File: src/rtl/jk_excitation_driver.sv
// jk_excitation_driver
// Drives a bank of JK flip-flops towards a requested value. A request
// produces a single-cycle excitation pulse on J/K, waits for the bank to
// settle, and then compares the fed-back Q against the latched target.
// A mismatch triggers another pulse, computed from the current Q, until the
// retry allowance is used up. Completion is reported with a one-cycle Done
// pulse, and Error is raised alongside Done when the target was never reached.

module jk_excitation_driver #(
    parameter int WIDTH     = 4,
    parameter int SETTLE    = 1,
    parameter int MAX_RETRY = 2
) (
    input  logic             Clk,
    input  logic             Rst_n,
    input  logic             Start,
    input  logic [WIDTH-1:0] Target,
    input  logic             Mode,
    input  logic [WIDTH-1:0] Q_fb,
    output logic [WIDTH-1:0] J,
    output logic [WIDTH-1:0] K,
    output logic             Busy,
    output logic             Done,
    output logic             Error
);

    // The settle counter and retry counter are narrow and fixed in width.
    // SETTLE tops out at 15 and MAX_RETRY tops out at 7, so 4 and 3 bits cover
    // the full legal ranges.
    localparam logic [3:0] SettleLast = 4'(SETTLE - 1);
    localparam logic [2:0] RetryLimit = 3'(MAX_RETRY);

    typedef enum logic [1:0] {
        S_IDLE,
        S_DRIVE,
        S_SETTLE,
        S_CHECK
    } state_t;

    state_t state_q, state_d;

    logic [WIDTH-1:0] target_q, target_d;
    logic             mode_q,   mode_d;
    logic [2:0]       retry_q,  retry_d;
    logic [3:0]       settle_q, settle_d;
    logic [WIDTH-1:0] j_q,      j_d;
    logic [WIDTH-1:0] k_q,      k_d;
    logic             busy_q,   busy_d;
    logic             done_q,   done_d;
    logic             error_q,  error_d;

    // Excitation source selection and the resulting J/K values.
    logic [WIDTH-1:0] exTarget;
    logic             exMode;
    logic [WIDTH-1:0] exJ;
    logic [WIDTH-1:0] exK;

    // In IDLE the pulse is built from the incoming request, because it has
    // not been latched yet. Retries always use the latched request.
    always_comb begin
        exTarget = target_q;
        exMode   = mode_q;
        if (state_q == S_IDLE) begin
            exTarget = Target;
            exMode   = Mode;
        end
    end

    // Per-bit excitation table. Bits that already match get J=K=0. A bit
    // rising gets J (plus K in toggle mode). A bit falling gets K (plus J in
    // toggle mode).
    always_comb begin
        exJ = (~Q_fb & exTarget) | (Q_fb & ~exTarget & {WIDTH{exMode}});
        exK = (Q_fb & ~exTarget) | (~Q_fb & exTarget & {WIDTH{exMode}});
    end

    // Next-state and next-output logic. J/K and the Done/Error pulses default
    // to zero, so they are only non-zero in the single cycle that follows the
    // branch that sets them.
    always_comb begin
        state_d  = state_q;
        target_d = target_q;
        mode_d   = mode_q;
        retry_d  = retry_q;
        settle_d = settle_q;
        busy_d   = busy_q;
        j_d      = '0;
        k_d      = '0;
        done_d   = 1'b0;
        error_d  = 1'b0;

        unique case (state_q)
            S_IDLE: begin
                busy_d = 1'b0;
                if (Start) begin
                    target_d = Target;
                    mode_d   = Mode;
                    retry_d  = '0;
                    j_d      = exJ;
                    k_d      = exK;
                    busy_d   = 1'b1;
                    state_d  = S_DRIVE;
                end
            end

            S_DRIVE: begin
                settle_d = '0;
                state_d  = S_SETTLE;
            end

            S_SETTLE: begin
                if (settle_q == SettleLast) begin
                    state_d = S_CHECK;
                end else begin
                    settle_d = settle_q + 4'd1;
                end
            end

            S_CHECK: begin
                if (Q_fb == target_q) begin
                    done_d  = 1'b1;
                    busy_d  = 1'b0;
                    state_d = S_IDLE;
                end else if (retry_q < RetryLimit) begin
                    retry_d = retry_q + 3'd1;
                    j_d     = exJ;
                    k_d     = exK;
                    state_d = S_DRIVE;
                end else begin
                    done_d  = 1'b1;
                    error_d = 1'b1;
                    busy_d  = 1'b0;
                    state_d = S_IDLE;
                end
            end

            default: begin
                busy_d  = 1'b0;
                state_d = S_IDLE;
            end
        endcase
    end

    // FSM state register. Reset returns to IDLE at once, without waiting for
    // a clock edge.
    always_ff @(posedge Clk or negedge Rst_n) begin
        if (!Rst_n) begin
            state_q <= S_IDLE;
        end else begin
            state_q <= state_d;
        end
    end

    // Latched request, counters, and the registered outputs. All of them are
    // cleared asynchronously, so the bank stops being excited at once.
    always_ff @(posedge Clk or negedge Rst_n) begin
        if (!Rst_n) begin
            target_q <= '0;
            mode_q   <= 1'b0;
            retry_q  <= '0;
            settle_q <= '0;
            j_q      <= '0;
            k_q      <= '0;
            busy_q   <= 1'b0;
            done_q   <= 1'b0;
            error_q  <= 1'b0;
        end else begin
            target_q <= target_d;
            mode_q   <= mode_d;
            retry_q  <= retry_d;
            settle_q <= settle_d;
            j_q      <= j_d;
            k_q      <= k_d;
            busy_q   <= busy_d;
            done_q   <= done_d;
            error_q  <= error_d;
        end
    end

    assign J     = j_q;
    assign K     = k_q;
    assign Busy  = busy_q;
    assign Done  = done_q;
    assign Error = error_q;

endmodule

File: config.mk
export PLATFORM = asap7
export DESIGN_NAME = jk_excitation_driver
export DESIGN_NICKNAME = d
export VERILOG_FILES = /design/src/rtl/jk_excitation_driver.sv
export SDC_FILE = /design/constraint.sdc
export NUM_CORES = 1
export LEC_CHECK = 0
export ABC_AREA = 1
export BUFFER_PORTS_ARGS = -buffer_cell BUFx4_ASAP7_75t_R
export CORE_MARGIN = 1.5
export CORE_UTILIZATION = 40
export CORNER = BC
export CTS_BUF_LIST = BUFx4_ASAP7_75t_R
export DETAILED_ROUTE_END_ITERATION = 12
export GPL_TIMING_DRIVEN = 0
export PLACE_DENSITY = 0.58
export SLEW_MARGIN = 20
export SYNTH_ARGS = -nofsm -noshare
export SYNTH_HDL_FRONTEND = slang
export SYNTH_SLANG_ARGS = --single-unit
File: constraint.sdc
# times in ps, capacitances in fF
create_clock -name Clk -period 190 [get_ports Clk]
set_input_delay 38 -clock Clk [delete_from_list [all_inputs] [get_ports Clk]]
set_output_delay 38 -clock Clk [all_outputs]
set_load 3 [all_outputs]
* Word level (Yosys, flattened, before mapping)
Cells that the tools add are included.
Widths: inputs -> output; s select.
** Word-level totals
- Register bits :: 25
- Bits in latches :: 0
- RAM bits :: 0
- Bits in read-only memories :: 0
- Word-level logic and storage cells :: 70
- Memories :: 0
** Operators by class
- Add/subtract/negate cells :: 2
- Multipliers :: 0
- Div/mod/pow operators :: 0
- $lt $le $gt $ge :: 1
- Eq/ne operators :: 10
- Shifts and indexed selects :: 0
- Muxes and demuxes :: 30
- Bitwise logic cells :: 8
- Reductions and logical operators :: 9
** Operators by type and width (count)
- $mux 4 :: 8
- $pmux 4 s2 :: 3
- $and 4x4->4 :: 4
- $mux 1 :: 11
- $ne 2x2->1 const B :: 5
- $mux 3 :: 3
- $not 4->4 :: 2
- $or 4x4->4 :: 2
- $pmux 2 s4 :: 1
- $reduce_and 2->1 :: 4
- $pmux 3 s2 :: 1
- $add 4x1->4 const B :: 1
- $eq 2x2->1 const B :: 2
- $eq 4x4->1 :: 1
- $logic_not 4->1 :: 1
- $mux 2 :: 2
- $reduce_and 4->1 :: 1
- $reduce_bool 2->1 :: 2
- $add 3x1->3 const B :: 1
- $lt 3x2->1 const B :: 1
- $ne 3x3->1 const B :: 1
- $eq 2x1->1 const B :: 1
- $logic_not 2->1 :: 1
- $pmux 1 s2 :: 1

* Logic depth before layout (Yosys ltp)
Gate-level depths: netlist (run 1).
- Depth in word-level cells :: 9
- Mapped depth :: 7
- Mapped depth without buffers :: 6

* Least setup slack after synthesis (run 1)
No wires, ideal clock.
- Path kind :: register to register
- Start :: reg state_q[0]
- End :: reg k_q[0], in the netlist K[0]
- Library setup time :: 14.7 ps
- Arrival time :: 140.8 ps
- Slack :: 34.6 ps
- Stages on the path, launching flop included :: 6
- Buffers on the path :: 0
- Cell sequence :: DFFASRHQNx1 > AND2x6 > NAND2x1 > AND3x1 > AO21x1 > AND2x2
** Between the ends
- Longest elaborated chain between the ends :: 8
** RTL lines
- start: declaration :: RTL line 40 : state_t state_q, state_d;
- start signal: assignment :: RTL line 150 : state_q <= state_d;
- $logic_not 2->1 :: RTL line 63, 92
- $mux 4 :: RTL line 63 : if (state_q == S_IDLE) begin
- $and 4x4->4 / $not 4->4 (equally long branches) :: RTL line 74 : exK = (Q_fb & ~exTarget) | (~Q_fb & exTarget & {WIDTH{exMode}});
- $and 4x4->4 :: RTL line 74
- $or 4x4->4 :: RTL line 74
- $mux 4 :: RTL line 124 : end else if (retry_q < RetryLimit) begin
- $mux 4 :: RTL line 120 : if (Q_fb == target_q) begin
- $pmux 4 s2 * :: RTL line 92 : unique case (state_q)
- via k_d[0] :: RTL line 47 : logic [WIDTH-1:0] k_q, k_d;
- end signal: assignment :: RTL line 173 : k_q <= k_d;
- end: declaration :: RTL line 47
Mark *: on every way through the listed nets, which the timed path passes. The rest lies on a longest branch.
A chain may end at the register's enable or synchronous reset.

* Final worst setup path (run 1)
- Start :: reg target_q[3]
- End :: reg retry_q[0]
** Between the ends
- Longest elaborated chain between the ends :: 3
** RTL lines
- start: declaration :: RTL line 42 : logic [WIDTH-1:0] target_q, target_d;
- start signal: assignment :: RTL line 168 : target_q <= target_d;
- $eq 4x4->1 :: RTL line 120
- $ne 2x2->1 (no source line)
- $reduce_and 4->1 (no source line)
- end signal: assignment :: RTL line 170 : retry_q <= retry_d;
- end: declaration :: RTL line 44 : logic [2:0] retry_q, retry_d;
Every way passes these cells.

==> impl_summary.log, run 1 <==
[metrics] result of the run: finished, final reports clean
[metrics] post-synthesis share of cell area spent on full adders, half adders and majority gates: 0
[metrics] final wirelength: 355 microns
[metrics] clock root buffer: BUFx4_ASAP7_75t_R
[metrics] headroom to the max-slew limit: 0.841
[metrics] worst-case clock skew: 2.35 ps
[metrics] clock-pin transition on the worst setup and hold timing paths: 20 ps
[metrics] count of H-tree levels built during CTS: 1
[metrics] count of buffers from port buffering: 22
[metrics] Die W: 10.3 microns
[metrics] wire length per cell: 1.38 microns
[metrics] sequential element share of the synthesized area: 0.446
[metrics] switching fraction of total power: 0.419
[metrics] residual overflow from global routing: 0
[metrics] pin count of the biggest net entering global routing: 26
[metrics] clock latency on the worst-skew pair: 40 ps
[metrics] part of the cycle the worst path needs: 0.889
[metrics] number of synthesized register bits: 25
[metrics] arrival time reported for the critical path endpoint: 196 ps
[metrics] net switching power figure: 0.450 mW
[metrics] number of gates given a new drive strength after cts: 0
[metrics] placed instance area: 26.1 sq um
[metrics] count of max-cap constraint violations: 0
[metrics] Via Count: between 1000 and 1500
[metrics] Starting Density: 0.419
[metrics] post-DR vias/cell: around 5.3
[metrics] Worst setup SP type: register
[metrics] internal power summed over all cells: 0.625 mW
[metrics] area of the core: roughly 50 sq um
[metrics] complex-gate fraction of the synthesized area: 0.188
[metrics] worst-margin pin slew: 50.8 ps
[metrics] Critical R2R Launch: target_q[3]
[metrics] num rows: 26
[metrics] cts hold-fix bufs: 0
[metrics] global-route wire length before repair: 607 microns
[metrics] Synth Cell Area: 21.3 sq um
[metrics] achievable clock frequency: 5920 MHz
[metrics] Top-Level Pins: 23
[metrics] final weighted congestion in routability-driven placement: slightly below 0.5
[metrics] vias in the first global route: 1339
[metrics] clock tree from TritonCTS: built
[metrics] final hold violation count: 0
[metrics] basic-gate share of the synthesized area counting and, or, nand and nor cells: 0.228
[metrics] Flop pwr share: 0.303
[metrics] synthesized netlist cell count: 156
[metrics] count of cell types in the netlist: 25
[metrics] number of CTS-inserted buffers: 3
[metrics] global routing M3 resource utilization: 0.0900
[metrics] Num Clock Sinks: 25
[metrics] Die ar.: 106 sq um
[metrics] Diodes inserted: 0
[metrics] M4 usage in global routing: 0.0156
[metrics] Die Span Y: 10.3 microns
[metrics] post-CTS setup repair buffer count: 0
[metrics] largest fanout on the critical path: 9
[metrics] DRC marker count from the first detailed-route iteration: 11
[metrics] Worst Hold Slack: 3.75 ps
[metrics] setup TNS: 0 ps
[metrics] Worst Setup Path Type: register to register
[metrics] M2 capacity usage during global routing: 0.0869
[metrics] DP HPWL: 290 microns
[metrics] overall power: roughly 1.1 mW
[metrics] largest family of logic cells by synthesized area: simple AND/OR/NAND/NOR gates
[metrics] Worst Setup End Kind: register
[metrics] setup repair after global routing missed its margin: no
[metrics] Nets: approximately 220
[metrics] post-route design area: 26.5 sq um
[metrics] shortest period the worst path allows: 169 ps
[metrics] share of total power in the clock network: 0.102
[metrics] final core utilization: 0.522
[metrics] class of the tightest hold or removal check: input pin to async pin
[metrics] data required time of the critical path: 217 ps
[metrics] maximum count of clock buffers along a single path: 2
[metrics] Most Used Layer, Global Route: M3
[metrics] number of DRC violations after detailed routing: 0
[metrics] post-route antenna net violation count: 0
[metrics] Max VDD drop: between 7000 and 8000 uV
[metrics] share of total power in combinational logic: 0.595
[metrics] # setup viols final: 0
[metrics] GRT Resource Usage Total: 0.0431
[metrics] timing startpoint of the critical path: target_q[3]
[metrics] layout-stage area growth over the synthesis result: 24.5%
[metrics] fill count: roughly 290
[metrics] leakage power of the design: approximately 13 nW
[metrics] first-pass detailed-route iteration total: 2
[metrics] Max Slew Vio Count: 0
[metrics] total of warnings raised by yosys: 1
[metrics] proportion of layout cells with a drive suffix above 1: 0.291
[metrics] pwr/cell area: 40600 nW/um^2
[metrics] XOR/XNOR share of the synthesized area: 0.0603
[metrics] Avg Inst Size Synth: 0.136 sq um
-- critical path: stages (launching register included) --
cell	delay, ps
DFFASRHQNx1_ASAP7_75t_R	58
XOR2x2_ASAP7_75t_R	28
NAND2x1_ASAP7_75t_R	13
OAI21x1_ASAP7_75t_R	9
OAI21x1_ASAP7_75t_R	26
NAND2x1_ASAP7_75t_R	11
NAND2x1_ASAP7_75t_R	11
-- area by class of cell --
class	instances	area, sq um	area share
inverters	30	1.39	0.0523
well taps	52	1.52	0.0572
plain buffers	2	0.233	0.00881
flip-flops and latches	25	9.48	0.358
clock buffers	4	0.408	0.0154
tie cells	25	1.09	0.0413
repair buffers	22	2.25	0.0848
multi-input cells	98	10.1	0.382
-- sequential cells by signal (all words and copies together) (netlist names) --
name	count
Busy	1
state_q	2
Error	1
Done	1
K	4
mode_q	1
settle_q	4
target_q	4
retry_q	3
J	4
-- cells in the final DEF, fill, tap and decap left out, types with 2 or more instances in the layout --
| cell type | Yosys | final |
|---|---|---|
| INVx1_ASAP7_75t_R | 27 | 27 |
| BUFx4_ASAP7_75t_R | 0 | 26 |
| DFFASRHQNx1_ASAP7_75t_R | 25 | 25 |
| TIEHIx1_ASAP7_75t_R | 1 | 25 |
| NOR2x1_ASAP7_75t_R | 18 | 18 |
| AO21x1_ASAP7_75t_R | 17 | 17 |
| AND2x2_ASAP7_75t_R | 12 | 12 |
| OAI21x1_ASAP7_75t_R | 10 | 10 |
| NAND2x1_ASAP7_75t_R | 8 | 8 |
| AND3x1_ASAP7_75t_R | 6 | 6 |
| AOI21x1_ASAP7_75t_R | 5 | 5 |
| XNOR2x2_ASAP7_75t_R | 4 | 4 |
| XOR2x2_ASAP7_75t_R | 4 | 4 |
| OA21x2_ASAP7_75t_R | 4 | 4 |
| INVx2_ASAP7_75t_R | 2 | 2 |
| NOR3x1_ASAP7_75t_R | 2 | 2 |
| OR4x1_ASAP7_75t_R | 2 | 2 |
-- stage by stage --
step / std cells / setup WS [ps]
4_1_cts: 258 / 20.3
5_1_grt: 258 / 13.2
3_5_place_dp: 254 / 22.9
3_3_place_gp: 254 / 23.0
2_1_floorplan: 180 / 34.6
6_report: 258 / 21.1
-- kinds of logic after synthesis --
family / after synthesis
AO/OA/AOI/OAI: 39
XOR/XNOR: 8
buffers and inverters: 32
flip-flops: 25
other: 1
AND/OR/NAND/NOR: 51
-- Yosys cell counts --
cell	n	area, sq um
OAI22x1_ASAP7_75t_R	1	0.146
INVx2_ASAP7_75t_R	2	0.117
OAI21x1_ASAP7_75t_R	10	1.17
INVx4_ASAP7_75t_R	1	0.0875
INVx1_ASAP7_75t_R	27	1.18
NAND2x1_ASAP7_75t_R	8	0.700
NOR3x1_ASAP7_75t_R	2	0.321
XNOR2x2_ASAP7_75t_R	4	0.642
OA21x2_ASAP7_75t_R	4	0.408
AO21x2_ASAP7_75t_R	1	0.102
NAND2x2_ASAP7_75t_R	1	0.146
AND2x2_ASAP7_75t_R	12	1.05
DFFASRHQNx1_ASAP7_75t_R	25	9.48
BUFx3_ASAP7_75t_R	1	0.0875
BUFx6f_ASAP7_75t_R	1	0.146
NOR2x2_ASAP7_75t_R	1	0.146
AOI21x1_ASAP7_75t_R	5	0.583
NOR2x1_ASAP7_75t_R	18	1.57
OR4x1_ASAP7_75t_R	2	0.204
XOR2x2_ASAP7_75t_R	4	0.642
OA211x2_ASAP7_75t_R	1	0.117
AND3x1_ASAP7_75t_R	6	0.525
AO21x1_ASAP7_75t_R	17	1.49
TIEHIx1_ASAP7_75t_R	1	0.0437
AND2x6_ASAP7_75t_R	1	0.175
-- routing by layer --
metal,share of wire,wire (microns)
M2,0.39,138
M3,0.50,179
M4,0.059,21
M5,0.045,16
M6,0,0
M7,0,0
-- power groups by stage --
| stage | clock network [mW] | registers [mW] | logic, mW |
|---|---|---|---|
| global placement | 0 | 0.331 | 0.642 |
| detailed placement | 0 | 0.332 | 0.646 |
| CTS | 0.113 | 0.327 | 0.648 |
| global route | 0.117 | 0.331 | 0.674 |
| floorplan | 0 | 0.325 | 0.528 |
| finish | 0.109 | 0.326 | 0.640 |
-- path summary, 6_finish.rpt --
path                          endpoint  slack (ps)  depth (start not counted)
setup / recovery            retry_q[0]          21                          6
hold / removal                    Busy           4                          1
setup reg to reg            retry_q[0]          21                          6
hold reg to reg            settle_q[2]          39                          1
max in group asynchronous         J[0]         175                          1
min in group Clk                mode_q          14                          2
Power figures use the tool's default switching activity.
==> run 2: changes to the inputs <==
--- a/config.mk
+++ b/config.mk
@@ -6,7 +6,7 @@
 export NUM_CORES = 1
 export LEC_CHECK = 0
 export ABC_AREA = 1
-export BUFFER_PORTS_ARGS = -buffer_cell BUFx4_ASAP7_75t_R
+export BUFFER_PORTS_ARGS = -buffer_cell BUFx2_ASAP7_75t_R
 export CORE_MARGIN = 1.5
 export CORE_UTILIZATION = 40
 export CORNER = BC
@@ -14,7 +14,6 @@
 export DETAILED_ROUTE_END_ITERATION = 12
 export GPL_TIMING_DRIVEN = 0
 export PLACE_DENSITY = 0.58
-export SLEW_MARGIN = 20
 export SYNTH_ARGS = -nofsm -noshare
 export SYNTH_HDL_FRONTEND = slang
 export SYNTH_SLANG_ARGS = --single-unit
==> constraint.sdc (replaced) <==
# times in ps, capacitances in fF
create_clock -name Clk -period 190 [get_ports Clk]
set_input_delay 19 -clock Clk [delete_from_list [all_inputs] [get_ports Clk]]
set_output_delay 19 -clock Clk [all_outputs]
set_load 3 [all_outputs]
==> impl_summary.log, run 2 (synthesis results as in run 1) <==
[metrics] Max Slew Vio Count: 0
[metrics] Worst path top cell family by delay: flip-flops
[metrics] setup repair after global routing missed its margin: no
[metrics] Top-Level Pins: 23
[metrics] arrival time reported for the critical path endpoint: 197 ps
[metrics] cell seen most often among critical-path stages: NAND2x1_ASAP7_75t_R
[metrics] GRT Resource Usage Total: 0.0430
[metrics] achievable clock frequency: 5900 MHz
[metrics] # setup viols final: 0
[metrics] clock root buffer: BUFx4_ASAP7_75t_R
[metrics] Multi-input gate area: 10.1 sq um
[metrics] Die W: 10.3 microns
[metrics] layout-stage area growth over the synthesis result: 24.1%
[metrics] largest fanout on the critical path: 9
[metrics] cells along the critical path: XOR2x2 -> NAND2x1 -> OAI21x1 -> OAI21x1 -> NAND2x1 -> NAND2x1
[metrics] Max VDD drop: around 5800 uV
[metrics] count of max-cap constraint violations: 0
[metrics] commonest non-fill, non-tap cells in the layout: BUFx2_ASAP7_75t_R, INVx1_ASAP7_75t_R, DFFASRHQNx1_ASAP7_75t_R, TIEHIx1_ASAP7_75t_R, NOR2x1_ASAP7_75t_R
[metrics] worst-margin pin slew: 81.2 ps
[metrics] result of the run: finished, final reports clean
[metrics] vias in the first global route: 1355
[metrics] num rows: 26
[metrics] clock tree from TritonCTS: built
[metrics] maximum count of clock buffers along a single path: 2
[metrics] number of DRC violations after detailed routing: 0
[metrics] first-pass detailed-route iteration total: 2
[metrics] Worst setup SP type: register
[metrics] headroom to the max-slew limit: 0.746
[metrics] global-route wire length before repair: 612 microns
[metrics] final wirelength: 352 microns
[metrics] data required time of the critical path: between 200 and 250 ps
[metrics] clock-pin transition on the worst setup and hold timing paths: around 20 ps
[metrics] top layer in use: M5
[metrics] DP HPWL: 283 microns
[metrics] storage element area: 9.48 sq um
[metrics] Placed Instances: 254
[metrics] Die Span Y: approximately 10 microns
[metrics] crit path max-delay cell type: DFFASRHQNx1_ASAP7_75t_R
[metrics] final hold violation count: 0
[metrics] post-route antenna net violation count: 0
[metrics] worst-case clock skew: approximately 1.8 ps
[metrics] number of gates given a new drive strength after cts: 0
[metrics] number of CTS-inserted buffers: 3
[metrics] class of the tightest hold or removal check: input pin to register
[metrics] Diodes inserted: 0
[metrics] residual overflow from global routing: 0
[metrics] final weighted congestion in routability-driven placement: 0.484
[metrics] count of H-tree levels built during CTS: 1
[metrics] Die ar.: 106 sq um
[metrics] part of the cycle the worst path needs: 0.892
[metrics] number of buffers and inverters on the critical path: 0
[metrics] biggest cell delay along the critical path: 58 ps
[metrics] pin count of the biggest net entering global routing: 26
[metrics] proportion of layout cells with a drive suffix above 1: 0.318
[metrics] post-DR vias/cell: 5.34
[metrics] clock latency on the worst-skew pair: 40 ps
[metrics] Worst Setup End Kind: register
[metrics] pwr/cell area: a little under 40000 nW/um^2
[metrics] fill count: about 300
[metrics] wire length per cell: 1.32 microns
[metrics] Via Count: 1420
[metrics] M2 layer wirelength in the final routing: approximately 130 microns
[metrics] Worst Setup Path Type: register to register
[metrics] Starting Density: 0.419
[metrics] shortest period the worst path allows: 170 ps
[metrics] setup TNS: 0 ps
[metrics] count of buffers from port buffering: 22
[metrics] Layout Cells excl Fill: 266
[metrics] DRC marker count from the first detailed-route iteration: 31
[metrics] M4 Routed Length: 29 microns
[metrics] Worst Hold Slack: 1.99 ps
[metrics] area of the core: 50.8 sq um
[metrics] Num Clock Sinks: 25
[metrics] Nets: 227
[metrics] M3 wire len: 176 microns
[metrics] most frequent standard cell in the layout excluding fill and tap cells: BUFx2_ASAP7_75t_R
[metrics] leakage power of the design: 12.6 nW
## run 2: cell count changes in the layout (fill, tap and decap cells not counted)
| cell | previous run | this run |
|---|---|---|
| BUFx4_ASAP7_75t_R | 26 | 3 |
| INVx2_ASAP7_75t_R | 2 | 3 |
| BUFx2_ASAP7_75t_R | 0 | 30 |
## run 2: power by group
group / total (mW) / switching (mW) / internal [mW] / leakage, nW
Combinational: 0.616 / 0.330 / 0.285 / 9.67
Clock: 0.101 / 0.0614 / 0.0400 / 0.261
Sequential: 0.326 / 0.0602 / 0.266 / 2.68
Total: 1.04 / 0.452 / 0.591 / 12.6
## run 2: worst register-to-register path, stage by stage (launching register included)
cell and delay, ps:
DFFASRHQNx1_ASAP7_75t_R 58, XOR2x2_ASAP7_75t_R 28, NAND2x1_ASAP7_75t_R 13, OAI21x1_ASAP7_75t_R 9, OAI21x1_ASAP7_75t_R 26, NAND2x1_ASAP7_75t_R 12, NAND2x1_ASAP7_75t_R 12
## run 2: worst paths after layout
| path | start | slack, ps | cells after the start | endpoint |
|---|---|---|---|---|
| max | target_q[3] | 20 | 6 | retry_q[0] |
| min | Mode | 2 | 3 | mode_q |
| max reg2reg | target_q[3] | 20 | 6 | retry_q[0] |
| min reg2reg | settle_q[2] | 38 | 1 | settle_q[2] |
| max in group asynchronous | Rst_n | 162 | 3 | target_q[2] |
| min in group asynchronous | Rst_n | 10 | 3 | Busy |
## run 2: cell type report
type,count,area share
Tap cell,52,0.0575
Buffer,2,0.00884
Sequential cell,25,0.359
Multi-Input combinational cell,98,0.384
Clock inverter,1,0.00221
Tie cell,25,0.0414
Inverter,30,0.0525
Clock buffer,3,0.0116
Timing Repair Buffer,30,0.0829
## run 2: per-layer routing
metal | vias up | track usage
M1 | 578 | -
M7 | - | 0
M6 | 0 | 0
M5 | 0 | 0.0173
M3 | 64 | 0.0865
M2 | 761 | 0.0914
M4 | 17 | 0.0138
## run 2: what timing repair did
item                      CTS  global route
setup buffers               0             0
hold endpoints to repair   31             2
hold buffers                7             1
## run 2: per-stage QoR
step	area, sq um	setup WS (ps)	total power, mW	utilization
6_report	26.4	20.5	1.04	0.520
5_1_grt	26.4	13.4	1.09	0.520
4_1_cts	26.3	19.5	1.05	0.518
3_5_place_dp	25.4	23.4	0.950	0.501
3_3_place_gp	25.4	23.3	0.946	0.501
2_1_floorplan	22.3	34.6	0.853	-
==> run 3: changes to the inputs <==
--- a/config.mk
+++ b/config.mk
@@ -5,14 +5,12 @@
 export SDC_FILE = /design/constraint.sdc
 export NUM_CORES = 1
 export LEC_CHECK = 0
-export ABC_AREA = 1
 export BUFFER_PORTS_ARGS = -buffer_cell BUFx2_ASAP7_75t_R
 export CORE_MARGIN = 1.5
 export CORE_UTILIZATION = 40
 export CORNER = BC
 export CTS_BUF_LIST = BUFx4_ASAP7_75t_R
 export DETAILED_ROUTE_END_ITERATION = 12
-export GPL_TIMING_DRIVEN = 0
 export PLACE_DENSITY = 0.58
 export SYNTH_ARGS = -nofsm -noshare
 export SYNTH_HDL_FRONTEND = slang
==> impl_summary.log, run 3 <==
[metrics] final wirelength: 355 microns
[metrics] sequential element share of the synthesized area: 0.452
[metrics] total of warnings raised by yosys: 1
[metrics] part of the cycle the worst path needs: 0.898
[metrics] vias in the first global route: 1389
[metrics] residual overflow from global routing: 0
[metrics] class of the tightest hold or removal check: input pin to async pin
[metrics] dominant cell by count in the synthesized netlist: INVx1_ASAP7_75t_R
[metrics] number of buffers and inverters on the critical path: 1
[metrics] prevailing post-synth register cell: DFFASRHQNx1_ASAP7_75t_R
[metrics] GRT Resource Usage Total: 0.0444
[metrics] Worst Setup Path Type: register to register
[metrics] Worst path depth: 5
[metrics] Die W: 10.2 microns
[metrics] crit path max-delay cell type: DFFASRHQNx1_ASAP7_75t_R
[metrics] Synth async-reset ratio: 1.00
[metrics] setup TNS: 0 ps
[metrics] arrival time reported for the critical path endpoint: about 200 ps
[metrics] worst-margin pin slew: 80.7 ps
[metrics] area of the core: a little over 50 sq um
[metrics] Worst path top cell family by delay: compound AO/OA/AOI/OAI gates
[metrics] global-route wire length before repair: roughly 600 microns
[metrics] post-DR vias/cell: approximately 5.5
[metrics] Die ar.: 105 sq um
[metrics] commonest non-fill, non-tap cells in the layout: INVx1_ASAP7_75t_R, BUFx2_ASAP7_75t_R, DFFASRHQNx1_ASAP7_75t_R, TIEHIx1_ASAP7_75t_R, OA21x2_ASAP7_75t_R
[metrics] # setup viols final: 0
[metrics] result of the run: complete, but fails checks
[metrics] most frequent standard cell in the layout excluding fill and tap cells: INVx1_ASAP7_75t_R
[metrics] Top-Level Pins: 23
[metrics] Worst Setup End Kind: register
[metrics] Placed Instances: around 250
[metrics] setup slack on the worst flop-to-flop path: 19 ps
[metrics] Worst Hold Slack: -0.00445 ps
[metrics] biggest cell delay along the critical path: ~45 ps
[metrics] clock-pin transition on the worst setup and hold timing paths: between 20 and 25 ps
[metrics] number of gates given a new drive strength after cts: 0
[metrics] clock root buffer: BUFx4_ASAP7_75t_R
[metrics] library cell with the largest summed area after synthesis: DFFASRHQNx1_ASAP7_75t_R
[metrics] synthesized netlist cell count: roughly 150
[metrics] Worst setup SP type: register
[metrics] Via Count: between 1000 and 1500
[metrics] post-route antenna net violation count: 0
[metrics] post-CTS setup repair buffer count: 0
[metrics] DRC marker count from the first detailed-route iteration: 33
[metrics] largest fanout on the critical path: 19
[metrics] proportion of layout cells with a drive suffix above 1: 0.325
[metrics] maximum count of clock buffers along a single path: 2
[metrics] capture instance of the worst register-to-register path: J[0]
[metrics] count of H-tree levels built during CTS: 1
[metrics] layout-stage area growth over the synthesis result: 22.5%
[metrics] share of the synthesized area in the top cell type: 0.452
[metrics] final weighted congestion in routability-driven placement: around 0.50
[metrics] number of synthesized register bits: 25
[metrics] Diodes inserted: 0
[metrics] leakage power of the design: 11.9 nW
[metrics] setup repair after global routing missed its margin: no
[metrics] end of the critical path: J[0]
[metrics] clock tree from TritonCTS: built
[metrics] Num Clock Sinks: 25
[metrics] pin count of the biggest net entering global routing: 26
[metrics] pwr/cell area: 42900 nW/um^2
[metrics] synth top area cells: DFFASRHQNx1_ASAP7_75t_R, OA21x2_ASAP7_75t_R, INVx1_ASAP7_75t_R
[metrics] shortest period the worst path allows: between 150 and 200 ps
[metrics] num rows: 26
[metrics] first-pass detailed-route iteration total: 2
[metrics] Max VDD drop: 6600 uV
[metrics] number of DRC violations after detailed routing: 0
[metrics] worst-case clock skew: 2.35 ps
[metrics] Nets: 219
[metrics] count of buffers from port buffering: 22
[metrics] Die Span Y: 10.2 microns
[metrics] headroom to the max-slew limit: 0.748
[metrics] clock latency on the worst-skew pair: approximately 40 ps
[metrics] final hold violation count: 1
[metrics] achievable clock frequency: 5860 MHz
[metrics] overall power: 1.10 mW
[metrics] Max Slew Vio Count: 0
[metrics] Starting Density: 0.416
[metrics] timing startpoint of the critical path: state_q[0]
[metrics] number of CTS-inserted buffers: 3
[metrics] Critical R2R Launch: state_q[0]
[metrics] Synth Cell Area: 21.0 sq um
[metrics] count of cell types in the netlist: 31
[metrics] Avg Inst Size Synth: 0.138 sq um
[metrics] cells along the critical path: BUFx6f -> NOR2x1 -> AND3x1 -> AO21x2 -> OA21x2
[metrics] Layout Cells excl Fill: 258
[metrics] wire length per cell: between 1 and 1.5 microns
[metrics] data required time of the critical path: 217 ps
[metrics] violations in the final reports: negative hold slack
[metrics] DP HPWL: 283 microns
[metrics] ranking of synthesized cells by instance count: INVx1_ASAP7_75t_R, DFFASRHQNx1_ASAP7_75t_R, OA21x2_ASAP7_75t_R, AO21x1_ASAP7_75t_R, NOR2x1_ASAP7_75t_R
[metrics] count of max-cap constraint violations: 0
[metrics] number of cell instances on the worst register-to-register path: 5
==> run 3: cell types whose count changed in the layout (fill, tap and decap cells not counted), sizes merged, moves of 4 or more <==
cell,change
AND2,-5
AND4,+4
AO21,-5
NOR2,-10
OA21,+11
OAI21,-6
==> run 3: repair_timing <==
action	in CTS	in global routing
hold buffers	6	0
endpoints found under the setup margin	0	0
endpoints found under the hold margin	30	0
==> run 3: cell type report <==
cell class	instances	area (sq um)
clock buffer	4	0.408
tap	52	1.52
fill	293	24.7
tie	25	1.09
multi-input combinational	91	9.48
timing repair buffer	31	2.42
inverter	30	1.31
sequential	25	9.48
==> run 3: cell families (layout without fill, tap and decap cells) <==
logic type	Yosys count	count (layout)	synth area share
other	1	25	0.00208
AOI/OAI and AO/OA	42	42	0.210
buffers and inverters	35	65	0.0945
xor gates and xnor gates	5	5	0.0410
DFF	25	25	0.452
and+or+nand+nor	44	44	0.201
==> run 3: power by group <==
part	internal (mW)	switching [mW]	total, mW
Combinational	0.316	0.321	0.637
Sequential	0.284	0.0711	0.355
Clock	0.0506	0.0591	0.110
==> run 3: worst min-delay path by stage <==
stage,end,start
floorplan,Busy,Rst_n
finish,J[0],Rst_n
detailed placement,J[0],Rst_n
global route,J[0],Rst_n
CTS,J[0],Rst_n
global placement,K[0],Rst_n
==> run 3: layer usage <==
| layer | global-route usage | vias to the layer above | wire length (microns) |
|---|---|---|---|
| M1 | - | 576 | - |
| M2 | 0.0973 | 774 | 147 |
| M3 | 0.0894 | 58 | 168 |
| M4 | 0.0107 | 13 | 21 |
| M5 | 0.0182 | 0 | 17 |
| M6 | 0 | 0 | 0 |
| M7 | 0 | - | 0 |
==> run 3: worst register-to-register path: stages, from the launching register on <==
cell	delay [ps]
DFFASRHQNx1_ASAP7_75t_R	45
BUFx6f_ASAP7_75t_R	22
NOR2x1_ASAP7_75t_R	18
AND3x1_ASAP7_75t_R	27
AO21x2_ASAP7_75t_R	27
OA21x2_ASAP7_75t_R	19
==> run 3: per-stage QoR <==
step,setup WS [ps],util,instance area (sq um)
6_report,19.3,0.510,25.7
5_1_grt,13.6,0.510,25.7
4_1_cts,19.6,0.510,25.7
3_5_place_dp,22.9,0.493,24.9
3_3_place_gp,24.3,0.493,24.9
2_1_floorplan,31.6,-,22.0
